<file path="src/rtl/sdram_init_refresh_ctrl.sv">
// SDRAM power-up sequencer (wait, precharge-all, N auto-refreshes, mode load) followed by a
// periodic auto-refresh scheduler that borrows the command bus via a req/ack handshake.
module sdram_init_refresh_ctrl #(
  parameter int unsigned CLK_MHZ          = 100,
  parameter int unsigned INIT_WAIT_US     = 200,
  parameter int unsigned INIT_REFRESH     = 8,
  parameter int unsigned T_RP             = 2,
  parameter int unsigned T_RC             = 7,
  parameter int unsigned T_MRD            = 2,
  parameter int unsigned CAS_LATENCY      = 2,
  parameter logic [2:0]  BURST_CODE       = 3'b001,
  parameter int unsigned REFRESH_INTERVAL = 780,
  parameter int unsigned REFRESH_BACKLOG  = 4
) (
  input  logic        clk,
  input  logic        reset_n,
  output logic        init_done,
  output logic        ref_req,
  input  logic        ref_ack,
  output logic        own_bus,
  output logic        ref_overrun,
  output logic [12:0] DRAM_ADDR,
  output logic [1:0]  DRAM_BA,
  output logic        DRAM_CS_N,
  output logic        DRAM_RAS_N,
  output logic        DRAM_CAS_N,
  output logic        DRAM_WE_N,
  output logic        DRAM_LDQM,
  output logic        DRAM_UDQM
);

  localparam int unsigned WaitCycles = CLK_MHZ * INIT_WAIT_US;
  localparam int unsigned PwW  = (WaitCycles > 0) ? $clog2(WaitCycles + 1) : 1;
  localparam int unsigned MaxA = (T_RP > T_RC) ? T_RP : T_RC;
  localparam int unsigned MaxT = (MaxA > T_MRD) ? MaxA : T_MRD;
  localparam int unsigned GapW = (MaxT > 1) ? $clog2(MaxT) : 1;
  localparam int unsigned IrW  = (INIT_REFRESH > 1) ? $clog2(INIT_REFRESH) : 1;
  localparam int unsigned TmW  = (REFRESH_INTERVAL > 1) ? $clog2(REFRESH_INTERVAL) : 1;
  localparam int unsigned PdW  = $clog2(REFRESH_BACKLOG + 1);

  localparam logic [PwW-1:0]  PwLast  = PwW'(WaitCycles);
  localparam logic [GapW-1:0] GapRp   = GapW'(T_RP - 1);
  localparam logic [GapW-1:0] GapRc   = GapW'(T_RC - 1);
  localparam logic [GapW-1:0] GapMrd  = GapW'(T_MRD - 1);
  localparam logic [IrW-1:0]  IrLast  = IrW'(INIT_REFRESH - 1);
  localparam logic [TmW-1:0]  TmLast  = TmW'(REFRESH_INTERVAL - 1);
  localparam logic [PdW-1:0]  PendMax = PdW'(REFRESH_BACKLOG);
  localparam logic [2:0]      CasBits = 3'(CAS_LATENCY);

  localparam logic [12:0] AddrPreAll = 13'h0400;
  localparam logic [12:0] AddrMode   = {6'b0, CasBits, 1'b0, BURST_CODE};

  // {CS_N, RAS_N, CAS_N, WE_N}
  localparam logic [3:0] CmdNop = 4'b0111;
  localparam logic [3:0] CmdPre = 4'b0010;
  localparam logic [3:0] CmdRef = 4'b0001;
  localparam logic [3:0] CmdMrs = 4'b0000;

  typedef enum logic [3:0] {
    StPowerWait, StPrecharge, StPreWait, StInitRef, StInitRefWait,
    StMode, StModeWait, StIdle, StPref, StPrefWait
  } state_e;

  state_e          state_q;
  logic [PwW-1:0]  pw_cnt_q;
  logic [GapW-1:0] gap_q;
  logic [IrW-1:0]  ir_cnt_q;
  logic [TmW-1:0]  tmr_q, tmr_d;
  logic [PdW-1:0]  pend_q, pend_d;
  logic [3:0]      cmd_q;
  logic            dqm_q;
  logic            active, issue, tick, overrun_set, to_idle, ref_req_d;

  assign {DRAM_CS_N, DRAM_RAS_N, DRAM_CAS_N, DRAM_WE_N} = cmd_q;
  assign DRAM_BA   = 2'b00;
  assign DRAM_LDQM = dqm_q;
  assign DRAM_UDQM = dqm_q;

  // Refresh bookkeeping only runs once init is complete.
  always_comb begin
    active      = (state_q == StIdle) || (state_q == StPref) || (state_q == StPrefWait);
    issue       = (state_q == StIdle) && ref_req && ref_ack;
    tick        = active && (tmr_q == TmLast);
    pend_d      = pend_q;
    overrun_set = 1'b0;
    if (tick && !issue) begin
      if (pend_q == PendMax) overrun_set = 1'b1;
      else                   pend_d = pend_q + 1'b1;
    end else if (issue && !tick) begin
      pend_d = pend_q - 1'b1;
    end
    if (!active || tick) tmr_d = '0;
    else                 tmr_d = tmr_q + 1'b1;
    to_idle   = ((state_q == StIdle) && !issue) ||
                (((state_q == StPref) || (state_q == StPrefWait)) && (gap_q == '0));
    ref_req_d = to_idle && (pend_d != '0);
  end

  always_ff @(posedge clk or negedge reset_n) begin
    if (!reset_n) begin
      state_q     <= StPowerWait;
      pw_cnt_q    <= '0;
      gap_q       <= '0;
      ir_cnt_q    <= '0;
      tmr_q       <= '0;
      pend_q      <= '0;
      cmd_q       <= CmdNop;
      DRAM_ADDR   <= '0;
      dqm_q       <= 1'b1;
      init_done   <= 1'b0;
      ref_req     <= 1'b0;
      own_bus     <= 1'b1;
      ref_overrun <= 1'b0;
    end else begin
      cmd_q       <= CmdNop;
      DRAM_ADDR   <= '0;
      tmr_q       <= tmr_d;
      pend_q      <= pend_d;
      ref_req     <= ref_req_d;
      ref_overrun <= ref_overrun | overrun_set;
      case (state_q)
        StPowerWait: begin
          if (pw_cnt_q == PwLast) begin
            state_q   <= StPrecharge;
            cmd_q     <= CmdPre;
            DRAM_ADDR <= AddrPreAll;
            gap_q     <= GapRp;
          end else begin
            pw_cnt_q <= pw_cnt_q + 1'b1;
          end
        end
        StPrecharge, StPreWait: begin
          if (gap_q == '0) begin
            state_q  <= StInitRef;
            cmd_q    <= CmdRef;
            gap_q    <= GapRc;
            ir_cnt_q <= '0;
          end else begin
            state_q <= StPreWait;
            gap_q   <= gap_q - 1'b1;
          end
        end
        StInitRef, StInitRefWait: begin
          if (gap_q != '0) begin
            state_q <= StInitRefWait;
            gap_q   <= gap_q - 1'b1;
          end else if (ir_cnt_q == IrLast) begin
            state_q   <= StMode;
            cmd_q     <= CmdMrs;
            DRAM_ADDR <= AddrMode;
            gap_q     <= GapMrd;
          end else begin
            state_q  <= StInitRef;
            cmd_q    <= CmdRef;
            gap_q    <= GapRc;
            ir_cnt_q <= ir_cnt_q + 1'b1;
          end
        end
        StMode, StModeWait: begin
          if (gap_q == '0) begin
            state_q   <= StIdle;
            init_done <= 1'b1;
            own_bus   <= 1'b0;
            dqm_q     <= 1'b0;
          end else begin
            state_q <= StModeWait;
            gap_q   <= gap_q - 1'b1;
          end
        end
        StIdle: begin
          if (issue) begin
            state_q <= StPref;
            cmd_q   <= CmdRef;
            gap_q   <= GapRc;
            own_bus <= 1'b1;
          end
        end
        StPref, StPrefWait: begin
          if (gap_q == '0) begin
            state_q <= StIdle;
            own_bus <= 1'b0;
          end else begin
            state_q <= StPrefWait;
            gap_q   <= gap_q - 1'b1;
          end
        end
        default: begin
          state_q   <= StPowerWait;
          pw_cnt_q  <= '0;
          init_done <= 1'b0;
          own_bus   <= 1'b1;
          dqm_q     <= 1'b1;
        end
      endcase
    end
  end

endmodule
</file>
<file path="config.mk">
export PLATFORM = asap7
export DESIGN_NAME = sdram_init_refresh_ctrl
export DESIGN_NICKNAME = d
export VERILOG_FILES = /design/src/rtl/sdram_init_refresh_ctrl.sv
export SDC_FILE = /design/constraint.sdc
export NUM_CORES = 1
export LEC_CHECK = 0
export BUFFER_PORTS_ARGS = -buffer_cell BUFx2_ASAP7_75t_R
export CAP_MARGIN = 10
export CORE_MARGIN = 0.75
export CORE_UTILIZATION = 50
export CORNER = TC
export DETAILED_ROUTE_END_ITERATION = 12
export PLACE_DENSITY = 0.83
export REMOVE_ABC_BUFFERS = 1
export SETUP_SLACK_MARGIN = 5.0
export SLEW_MARGIN = 10
export SYNTH_ARGS = -nofsm -noshare
export SYNTH_HDL_FRONTEND = slang
export SYNTH_SLANG_ARGS = --single-unit
</file>
<file path="constraint.sdc">
# times in ps, capacitances in fF
create_clock -name clk -period 900 [get_ports clk]
set_clock_uncertainty 15 [all_clocks]
set_input_delay 90 -clock clk [delete_from_list [all_inputs] [get_ports clk]]
set_output_delay 90 -clock clk [all_outputs]
set_load 5 [all_outputs]
</file>
Word level (Yosys, flattened, before mapping)
Index checks and enable logic that the tools add are counted.

Register bits: 60. Input bits: 3. Output and inout port bits: 25. Word-level logic and storage cells: 124.

$add $sub $neg: 6. Equality and inequality tests: 22. Muxes and demuxes: 43. Bitwise gates (word level): 4. Reduce and logical (&&, ||, !) cells: 36.

Operator list (count): 3-bit 2-to-1 mux (18); 15-bit one-hot mux with 2 select lines (1); 4-bit one-hot mux with 6 select lines (1); 11-bit one-hot mux with 2 select lines (1); 4-bit by 3-bit == test with 1-bit output (second input constant) (4); 2-bit != test (second input constant) (8); 15-bit by 1-bit adder with 15-bit output (second input constant) (1); 15-bit == test (second input constant) (1); 15-bit 2-to-1 mux (1); 3-bit one-hot mux with 5 select lines (1); 4-bit 2-to-1 mux (3); 6-bit 2-to-1 mux (2); 3-bit one-hot mux with 4 select lines (1); 11-bit 2-to-1 mux (1); 10-bit by 1-bit adder with 10-bit output (second input constant) (1); 10-bit == test (second input constant) (1); 10-bit 2-to-1 mux (1); 9-bit OR reduction (1); 4-bit by 2-bit == test with 1-bit output (second input constant) (2); 4-bit == test (second input constant) (2); 1-bit logical AND (8); 1-bit 2-to-1 mux (8); 4-bit AND reduction (2); 2-bit OR reduction (4); other kinds (22) (37).

Depth between registers and ports, before layout
Gate-level depths: netlist of the first run.

Word-level depth: 10. Gate-level depth with buffers: 8. Mapped depth without buffers: 6.

Least setup slack after synthesis of the first run
Ideal clock, no wire load.

Path type: register -> register. Start point: register pw_cnt_q[0]. End point: register pw_cnt_q[12]. Setup time: 24.8 ps. Arrival time: 278.9 ps. Data required time: 860.2 ps. Path slack: 581.3 ps. Cell stages (with the launch flop): 8. Buffers on the path: 1. Clock period less this slack: 318.7 ps. Cells stage by stage: DFFASRHQNx1 > BUFx6f > OR5x1 > OR3x1 > OR3x1 > AO21x2 > OR3x1 > AOI21x1.

Word-level cells in the longest chain between the ends: 3. Elaborated cells between the ends (all ways): 6. Classes of those cells: add/sub: 1; eq/ne: 2; mux: 2; reduce/logical: 1.

Ends and longest elaborated chain: start: declaration (line 65) `logic [PwW-1:0] pw_cnt_q;`; start signal: assignment (line 129) `pw_cnt_q <= pw_cnt_q + 1'b1;`; 15-bit by 1-bit adder with 15-bit output or 15-bit == test (tied branches) (line 129, 123); 15-bit 2-to-1 mux or 2-bit != test (tied branches); 15-bit one-hot mux with 2 select lines or 2-bit AND reduction (tied branches).

Several ways; a longest one is shown, not always the timed one. The select of a mux whose other input is x is not followed. A chain may end at the register's enable or synchronous reset.

Worst setup path in the final report of the first run
Start point: register state_q[1]. End point: register pw_cnt_q[7].

Word-level cells in the longest chain between the ends: 4. Elaborated cells between the ends (all ways): 15. Classes of those cells: eq/ne: 10; mux: 1; bitwise: 1; reduce/logical: 3.

Ends and longest elaborated chain: start: declaration (line 64) `state_e state_q;`; start signal: assignment (line 101) `state_q <= StPowerWait;`; start signal: assignment (line 124) `state_q <= StPrecharge;`; start signal: assignment (line 134) `state_q <= StInitRef;`; 4-bit by 3-bit == test with 1-bit output, or another cell as far along (line 121) `case (state_q)`; 9-bit OR reduction (no source line); 1-bit NOT (no source line); 2-bit AND reduction (no source line).

Several ways; a longest one is shown, not always the timed one.

==> results of run 1 <==
[layer usage]
layer  track usage, %  vias to the layer above
M1                  -                     1018
M2               17.3                     1480
M3               14.5                      139
M4               1.98                       19
M5               1.49                        0
M6                  0                        0
M7                  0                        -
[power by group through the flow]
stage	logic, mW	clock network (mW)	registers [mW]
6_report	0.121	0.0338	0.0903
3_3_place_gp	0.119	0	0.0912
5_1_grt	0.127	0.0354	0.0919
2_1_floorplan	0.106	0	0.0887
3_5_place_dp	0.120	0	0.0918
4_1_cts	0.120	0.0337	0.0900
[layout make-up]
type / count / area [sq um]
Inverter: 32 / 1.40
Fill cell: 408 / 35.0
Multi-Input combinational cell: 182 / 18.7
Tie cell: 61 / 2.67
Clock buffer: 7 / 0.714
Clock inverter: 1 / 0.0729
Timing Repair Buffer: 15 / 1.11
Tap cell: 66 / 1.92
Sequential cell: 48 / 18.2
[Yosys cell counts (all sizes together)]
cell and instances:
XOR2 6, OA21 11, AOI21 6, AO32 2
OR4 9, OA211 6, INV 32, AND2 13
OR2 8, AND5 2, AOI22 3, AND3 25
NAND2 17, DFFASRHQN 48, NOR3 3, AND4 2
OAI21 8, AO31 1, OR5 3, BUF 28
AO21 23, TIELO 1, NOR2 9, AO22 4
XNOR2 6, TIEHI 1, OR3 15
[critical path, delay by kind of cell (launching register included)]
| family | cells | cell delay [ps] |
|---|---|---|
| flip-flops | 1 | 110 |
| XOR/XNOR | 1 | 44 |
| buffers and inverters | 1 | 24 |
| AO/OA/AOI/OAI | 2 | 97 |
| AND/OR/NAND/NOR | 2 | 77 |
[registers in the layout (all words and copies together) (netlist names)]
| signal | cells |
|---|---|
| DRAM_ADDR | 2 |
| DRAM_LDQM | 1 |
| cmd_q | 3 |
| gap_q | 3 |
| init_done | 1 |
| ir_cnt_q | 3 |
| own_bus | 1 |
| pend_q | 3 |
| pw_cnt_q | 15 |
| ref_overrun | 1 |
| ref_req | 1 |
| state_q | 4 |
| tmr_q | 10 |
[cell families (layout without fill, tap and decap cells)]
group / Yosys count / after routing / synth area share [%]
simple gates: 106 / 106 / 24.3
compound gates: 64 / 64 / 17.1
buf+inv: 60 / 55 / 8.93
flops: 48 / 48 / 44.7
xor+xnor: 12 / 12 / 4.77
other cells: 2 / 61 / 0.215
[final timing paths]
check / cells past startpoint / to / start / slack [ps]
worst max-delay path: 6 / pw_cnt_q[7]$_DFFE_PN0P_ / state_q[1]$_DFFE_PN0P_ / 512
worst min-delay path: 1 / ir_cnt_q[2]$_DFFE_PN0P_ / ir_cnt_q[2]$_DFFE_PN0P_ / 39
worst max register to register: 6 / pw_cnt_q[7]$_DFFE_PN0P_ / state_q[1]$_DFFE_PN0P_ / 512
worst min register to register: 1 / ir_cnt_q[2]$_DFFE_PN0P_ / ir_cnt_q[2]$_DFFE_PN0P_ / 39
max in group asynchronous: 2 / cmd_q[1]$_DFF_PN1_ / reset_n / 740
min in group asynchronous: 2 / pw_cnt_q[2]$_DFFE_PN0P_ / reset_n / 47
[per-stage QoR]
stage | setup slack [ps] | hold WS (ps) | util, % | total power, mW | area (sq um)
after detailed placement | 522 | 41.7 | 55.1 | 0.212 | 44.0
after global routing | 499 | 40.7 | 56.1 | 0.254 | 44.8
after floorplan | 545 | 39.7 | - | 0.194 | 41.0
after global placement | 528 | 41.3 | 55.1 | 0.210 | 44.0
after CTS | 513 | 39.6 | 56.1 | 0.244 | 44.8
final | 512 | 39.4 | 56.1 | 0.245 | 44.8
==> reports/results.ini, run 1 <==
[job]
maxCapViolCount=0

[drt]
drt_first_pass_iters=2
via_count=2656
wl_per_cell_um=1.55
wl_um=638
route.m3.wl_um=326
highest_layer=M5
ant_nets=0
wl_m4_um=50
drtIter0Drc=55
detail_route.vias_per_cell=6.45
drc_errors=0
wl_m2_um=247

[timing]
rsz0062_at_grt=false
min_period_ps=388
final_max_slew_viol_count=0
max_slew_margin_pct=51.8
setup-violations-final=0
finalCritPeriodShare_pct=43.1
worst_pin_slew_ps=154
final.setup.tns_ps=0
hold_violations=0
max_freq_mhz=2580

[clocking]
clk_pin_slew_ps=41
clk_latency_ps=58
post_cts_resized=0
postCtsHoldBufs=0
cts_tree=built
cts_buffers=5
htreeDepth=2
clock_path_buffers=2
postCtsSetupRepairBufs=0
cts_root_buf=BUFx2
cts.sinks=48

[logic_synthesis]
synthesis.area_sq_um=40.7
yosys_warnings=1
synth.area.top_cells=DFFASRHQNx1 (45%), AND3x1 (5.2%), AO21x1 (4.3%)
seq_area_frac_synth_pct=44.7
syn_inst=292
ys_types=33
synth_seq_cells=48
yosys.area.top_type=DFFASRHQNx1
synth.top_cell.area_share_pct=44.7
syn_avg_cell_area_sq_um=0.139

[worst_setup_path]
critPathRequiredTime_ps=924
critPathMaxFanout=15
setup.worst_path.end_class=flop
crit_arrival_ps=412
critical_path_class=flop to flop
worst_path_largest_cell_delay_ps=110
cpMaxStageDelayCell=DFFASRHQNx1
cp-start-kind=flop
path_cells=AND4x1 -> INVx1 -> AO21x2 -> AO21x1 -> XOR2x2 -> AND2x2

[floorplanning]
dieArea_sq_um=111
rows=33
die_w_um=10.5
coreArea_sq_um=79.9
start_util_pct=50.9
die_h_um=10.5
ios=28

[cells_and_area]
area_growth_syn_to_layout_pct=10.3
final_cell_count_no_fill=412
num_antenna_cells=0
drive_gt1_share_pct=22.3
mostFrequentLayoutCells=DFFASRHQNx1 (48), TIEHIx1 (48), INVx1 (32)
final_nets=348

[grt]
grt_pass1_wl_um=1060
grt_pass1_vias=2419
grt_max_degree=49
grt_overflow_total=0
track_usage_pct=7.23

[placed_design]
place_hpwl_um=466
dp.cells=404
port-buffer-count=14
gp_congestion=0.542

[power_and_ir_drop]
sw_frac_of_total_pct=43.2
clkPwrFrac_pct=13.8
p_per_area_nw_per_um2=5460
pwr-share-comb_pct=49.3
p_switching_uw=106
pwr-share-seq_pct=36.9
leakage_nw=29.9
p_int_uw=139
peakVddDrop_uv=1550

[outcome]
status=finished, final reports clean

[worst_hold_path]
hp-class=flop to flop

No activity file was read; power rests on OpenSTA's default activity.
==> run 2: changes to the inputs <==
Clock period 900 ps to 360 ps, I/O delays scaled along.
==> run 2 against run 1 <==
Cell count rose by 2.2%. Register-to-register slack got worse by 490 ps. Die area did not move. Via count rose by 2.8%. Power rose to 2.6 times the previous value. Global-route usage rose by 0.31 points. Sequential power rose by 120%. Critical path type unchanged. Critical endpoint unchanged.
==> reports/results.ini, run 2 (synthesis gave the netlist of run 1 again) <==
[power_and_ir_drop]
peakVddDrop_uv=3350
leakage_nw=31.2
p_per_area_nw_per_um2=13700

[clocking]
cts_tree=built
cts.sinks=48
clk_latency_ps=56
clock_path_buffers=2
clk_pin_slew_ps=41
postCtsSetupRepairBufs=0
cts_buffers=5
htreeDepth=2
cts_root_buf=BUFx2

[grt]
grtUsagem4_pct=2.13
m3_usage_pct=15.2
m2_usage_pct=17.9
grt_pass1_wl_um=1110
grt.busiest_layer=M2
grt_overflow_total=0
grt_max_degree=36
track_usage_pct=7.54
grt_pass1_vias=2526

[worst_setup_path]
crit_arrival_ps=360
r2r_cells=6
critPathRequiredTime_ps=386
critPathMaxFanout=10
critical_path_class=flop to flop
crit_start=pw_cnt_q[10]$_DFFE_PN0P_
worstSetupEndpoint=pw_cnt_q[7]$_DFFE_PN0P_
r2r_start=pw_cnt_q[10]$_DFFE_PN0P_
cp-start-kind=flop
r2r-end=pw_cnt_q[7]$_DFFE_PN0P_
regToRegSetupSlack_ps=26
setup.worst_path.end_class=flop

[timing]
rsz0062_at_grt=false
min_period_ps=334
hold_violations=0
max_freq_mhz=3000
finalCritPeriodShare_pct=92.7
worst_pin_slew_ps=168
final_max_slew_viol_count=0
final.setup.tns_ps=0
setup-violations-final=0
max_slew_margin_pct=47.6

[placed_design]
place_hpwl_um=497
dpl_cell_area_sq_um=44.9
gp_congestion=0.554
dp.cells=413
port-buffer-count=14

[cells_and_area]
nFillCells=419
largest_register=pw_cnt_q
final_cell_count_no_fill=421
design_area_sq_um=45.6
seq_area_sq_um=18.2
largest_reg_flops=15
num_antenna_cells=0
final_nets=358
drive_gt1_share_pct=24.2
reg_top3=pw_cnt_q: 15 flops, tmr_q: 10 flops, state_q: 4 flops
multi_input_area_sq_um=18.7
mostFrequentLayoutCells=DFFASRHQNx1 (48), TIEHIx1 (48), INVx1 (32)
area_growth_syn_to_layout_pct=12.2

[drt]
drc_errors=0
wl_per_cell_um=1.55
detail_route.vias_per_cell=6.48
wl_um=654
drtIter0Drc=99
ant_nets=0
drt_first_pass_iters=4
via_count=2730

[floorplanning]
dieArea_sq_um=111
die_w_um=10.5
ios=28
coreArea_sq_um=79.9
rows=33
die_h_um=10.5
start_util_pct=50.9

[job]
maxCapViolCount=0

[outcome]
status=finished, final reports clean

[worst_hold_path]
hp-class=input pin to asynchronous set/reset pin

## run 2: cell count changes in the layout (fill, tap and decap cells not counted), sizes merged
cell and delta:
BUF +10, INV -1
## run 2: power by group
group | internal [mW] | leakage, nW | switching, mW
clock | 0.0286 | 0.716 | 0.0468
sequential | 0.168 | 7.54 | 0.0328
combinational | 0.161 | 23.0 | 0.188
total | 0.358 | 31.2 | 0.267
## run 2: final cells by class
cell class	count	share of cell area (%)
clock buffer	7	1.41
inverter	32	3.07
sequential	48	39.9
tie	61	5.85
timing repair buffer	25	4.44
multi-input combinational	182	41.1
tap	66	4.22
## run 2: repair_timing
action | CTS | global route
hold buffers | 1 | 0
endpoints found under the hold margin | 29 | 0
gates resized for setup | 0 | 0
## run 2: per-stage QoR
stage / util (%) / hold WS [ps] / setup WS [ps] / power [mW]
6_report: 57.1 / 3.06 / 26.3 / 0.625
3_5_place_dp: 56.2 / 43.6 / 33.9 / 0.552
2_1_floorplan: - / -5.67 / 4.55 / 0.486
5_1_grt: 57.1 / 8.05 / 18.3 / 0.649
4_1_cts: 57.1 / 6.14 / 29.4 / 0.625
3_3_place_gp: 56.2 / 41.4 / 37.2 / 0.547
## run 2: worst min-delay path by stage
stage / end / slack [ps] / cells after the start
6_report: init_done$_DFFE_PN0P_ / 3 / 2
5_1_grt: init_done$_DFFE_PN0P_ / 8 / 2
4_1_cts: init_done$_DFFE_PN0P_ / 6 / 2
3_5_place_dp: ir_cnt_q[2]$_DFFE_PN0P_ / 44 / 1
3_3_place_gp: ir_cnt_q[2]$_DFFE_PN0P_ / 41 / 1
2_1_floorplan: DRAM_LDQM$_DFFE_PN1P_ / -6 / 0
## run 2: routing by layer
layer,vias up,routed length [um]
M5,0,15
M4,19,52
M1,1038,-
M2,1547,250
M6,0,0
M3,126,335
M7,-,0
## run 2: critical path, stage by stage, from the launching register on
cell	delay, ps
DFFASRHQNx1	86
NOR3x1	26
AND5x1	36
AO21x2	41
AO21x1	50
XOR2x2	45
AND2x2	19
==> run 3: changes to the inputs <==
==> constraint.sdc (replaced) <==
# times in ps, capacitances in fF
create_clock -name clk -period 360 [get_ports clk]
set_clock_uncertainty 15 [all_clocks]
set_input_delay 90 -clock clk [delete_from_list [all_inputs] [get_ports clk]]
set_output_delay 90 -clock clk [all_outputs]
set_load 5 [all_outputs]
==> run 3 against run 2 <==
Die area stayed put. Utilization is 0.11 points higher. Clock power is 4.6% higher. Cell area is 0.19% higher. Fmax is 0.49% higher. Sequential share of layout area is 0.076 points lower. Critical endpoint unchanged. Largest cell class unchanged. Largest power group unchanged.
==> reports/results.ini, run 3 (synthesis gave the netlist of run 1 again) <==
[drt]
wl_per_cell_um=1.57
drt_first_pass_iters=4
detail_route.vias_per_cell=6.40
via_count=2701
drtIter0Drc=80
wl_um=661
ant_nets=0
drc_errors=0

[cells_and_area]
multi_input_area_sq_um=18.7
reg_top3=pw_cnt_q: 15 flops, tmr_q: 10 flops, state_q: 4 flops
num_antenna_cells=0
mostFrequentLayoutCells=DFFASRHQNx1 (48), TIEHIx1 (48), INVx1 (32)
final_nets=358
nFillCells=402
largest_register=pw_cnt_q
largest_reg_flops=15
seq_area_sq_um=18.2
area_growth_syn_to_layout_pct=12.4
drive_gt1_share_pct=24.4

[clocking]
htreeDepth=2
clk_latency_ps=57
cts_tree=built
cts.sinks=48
clk_pin_slew_ps=41
post_cts_resized=0
cts_buffers=5
postCtsHoldBufs=0
postCtsSetupRepairBufs=0
cts_root_buf=BUFx2
clock_path_buffers=2

[floorplanning]
dieArea_sq_um=111
rows=33
start_util_pct=50.9
die_h_um=10.5
coreArea_sq_um=79.9
ios=28
die_w_um=10.5

[grt]
grt_pass1_vias=2475
track_usage_pct=7.77
grt_overflow_total=0
grt_max_degree=27
grt_pass1_wl_um=1130

[placed_design]
place_hpwl_um=509
post-place-ws_ps=33.9
port-buffer-count=14
gp_congestion=0.550

[timing]
final_max_slew_viol_count=0
finalCritPeriodShare_pct=92.3
final.setup.tns_ps=0
setup-violations-final=0
setup_ws_ps=27.9
hold_violations=0
max_slew_margin_pct=58.9
min_period_ps=332
max_freq_mhz=3010
worst_pin_slew_ps=131
fin_hold_ws_ps=30.5
rsz0062_at_grt=false

[worst_setup_path]
setup.worst_path.end_class=flop
critPathMaxFanout=10
crit_arrival_ps=358
critPathRequiredTime_ps=386
critical_path_class=flop to flop
cp-start-kind=flop
r2r_cells=6

[power_and_ir_drop]
peakVddDrop_uv=4060
leakage_nw=31.3
p_per_area_nw_per_um2=13800

[worst_hold_path]
hp-class=input pin to asynchronous set/reset pin

[job]
maxCapViolCount=0

[outcome]
status=finished, final reports clean

[run 3: cell count changes in the layout (fill, tap and decap cells not counted), sizes merged]
cell	before	now
INV	32	33
[run 3: cell type report]
type	instances	area share (%)
well taps	66	4.21
clock inverters	1	0.160
clock buffers	7	1.40
multi-input cells	182	41.0
inverters	32	3.06
flip-flops and latches	48	39.8
repair buffers	25	4.47
tie cells	61	5.84
[run 3: worst max-delay path, stage by stage, from the launching register on]
cell and delay, ps:
DFFASRHQNx1 77, AND4x1 34, AND5x1 49, AO21x2 41
AO21x1 48, XOR2x2 32, AND2x2 20
[run 3: through the flow]
stage / instance area, sq um / std cells / total power, mW / utilization, %
after floorplan: 41.0 / 323 / 0.486 / -
after global placement: 45.0 / 414 / 0.548 / 56.3
after detailed placement: 45.0 / 414 / 0.552 / 56.3
after CTS: 45.7 / 422 / 0.629 / 57.2
after global routing: 45.7 / 422 / 0.653 / 57.2
final: 45.7 / 422 / 0.628 / 57.2
[run 3: worst paths after layout]
check	slack [ps]	to	from
setup reg to reg	28	pw_cnt_q[7]$_DFFE_PN0P_	pw_cnt_q[12]$_DFFE_PN0P_
max in group asynchronous	218	state_q[1]$_DFFE_PN0P_	reset_n
setup / recovery	28	pw_cnt_q[7]$_DFFE_PN0P_	pw_cnt_q[12]$_DFFE_PN0P_
min in group clk	40	ir_cnt_q[2]$_DFFE_PN0P_	ir_cnt_q[2]$_DFFE_PN0P_
hold reg to reg	40	ir_cnt_q[2]$_DFFE_PN0P_	ir_cnt_q[2]$_DFFE_PN0P_
hold / removal	30	ir_cnt_q[2]$_DFFE_PN0P_	reset_n
[run 3: routing by layer]
| metal | routed length (um) | track usage [%] | share of wire, % |
|---|---|---|---|
| M3 | 342 | 15.3 | 52 |
| M5 | 14 | 1.65 | 2.1 |
| M6 | 0 | 0 | 0 |
| M4 | 49 | 1.95 | 7.4 |
| M2 | 254 | 19.1 | 38 |
| M7 | 0 | 0 | 0 |
[run 3: power breakdown]
group | internal, mW | switching, mW | leakage [nW]
sequential | 0.168 | 0.0326 | 7.54
combinational | 0.161 | 0.188 | 23.0
clock | 0.0297 | 0.0491 | 0.793
total | 0.359 | 0.269 | 31.3
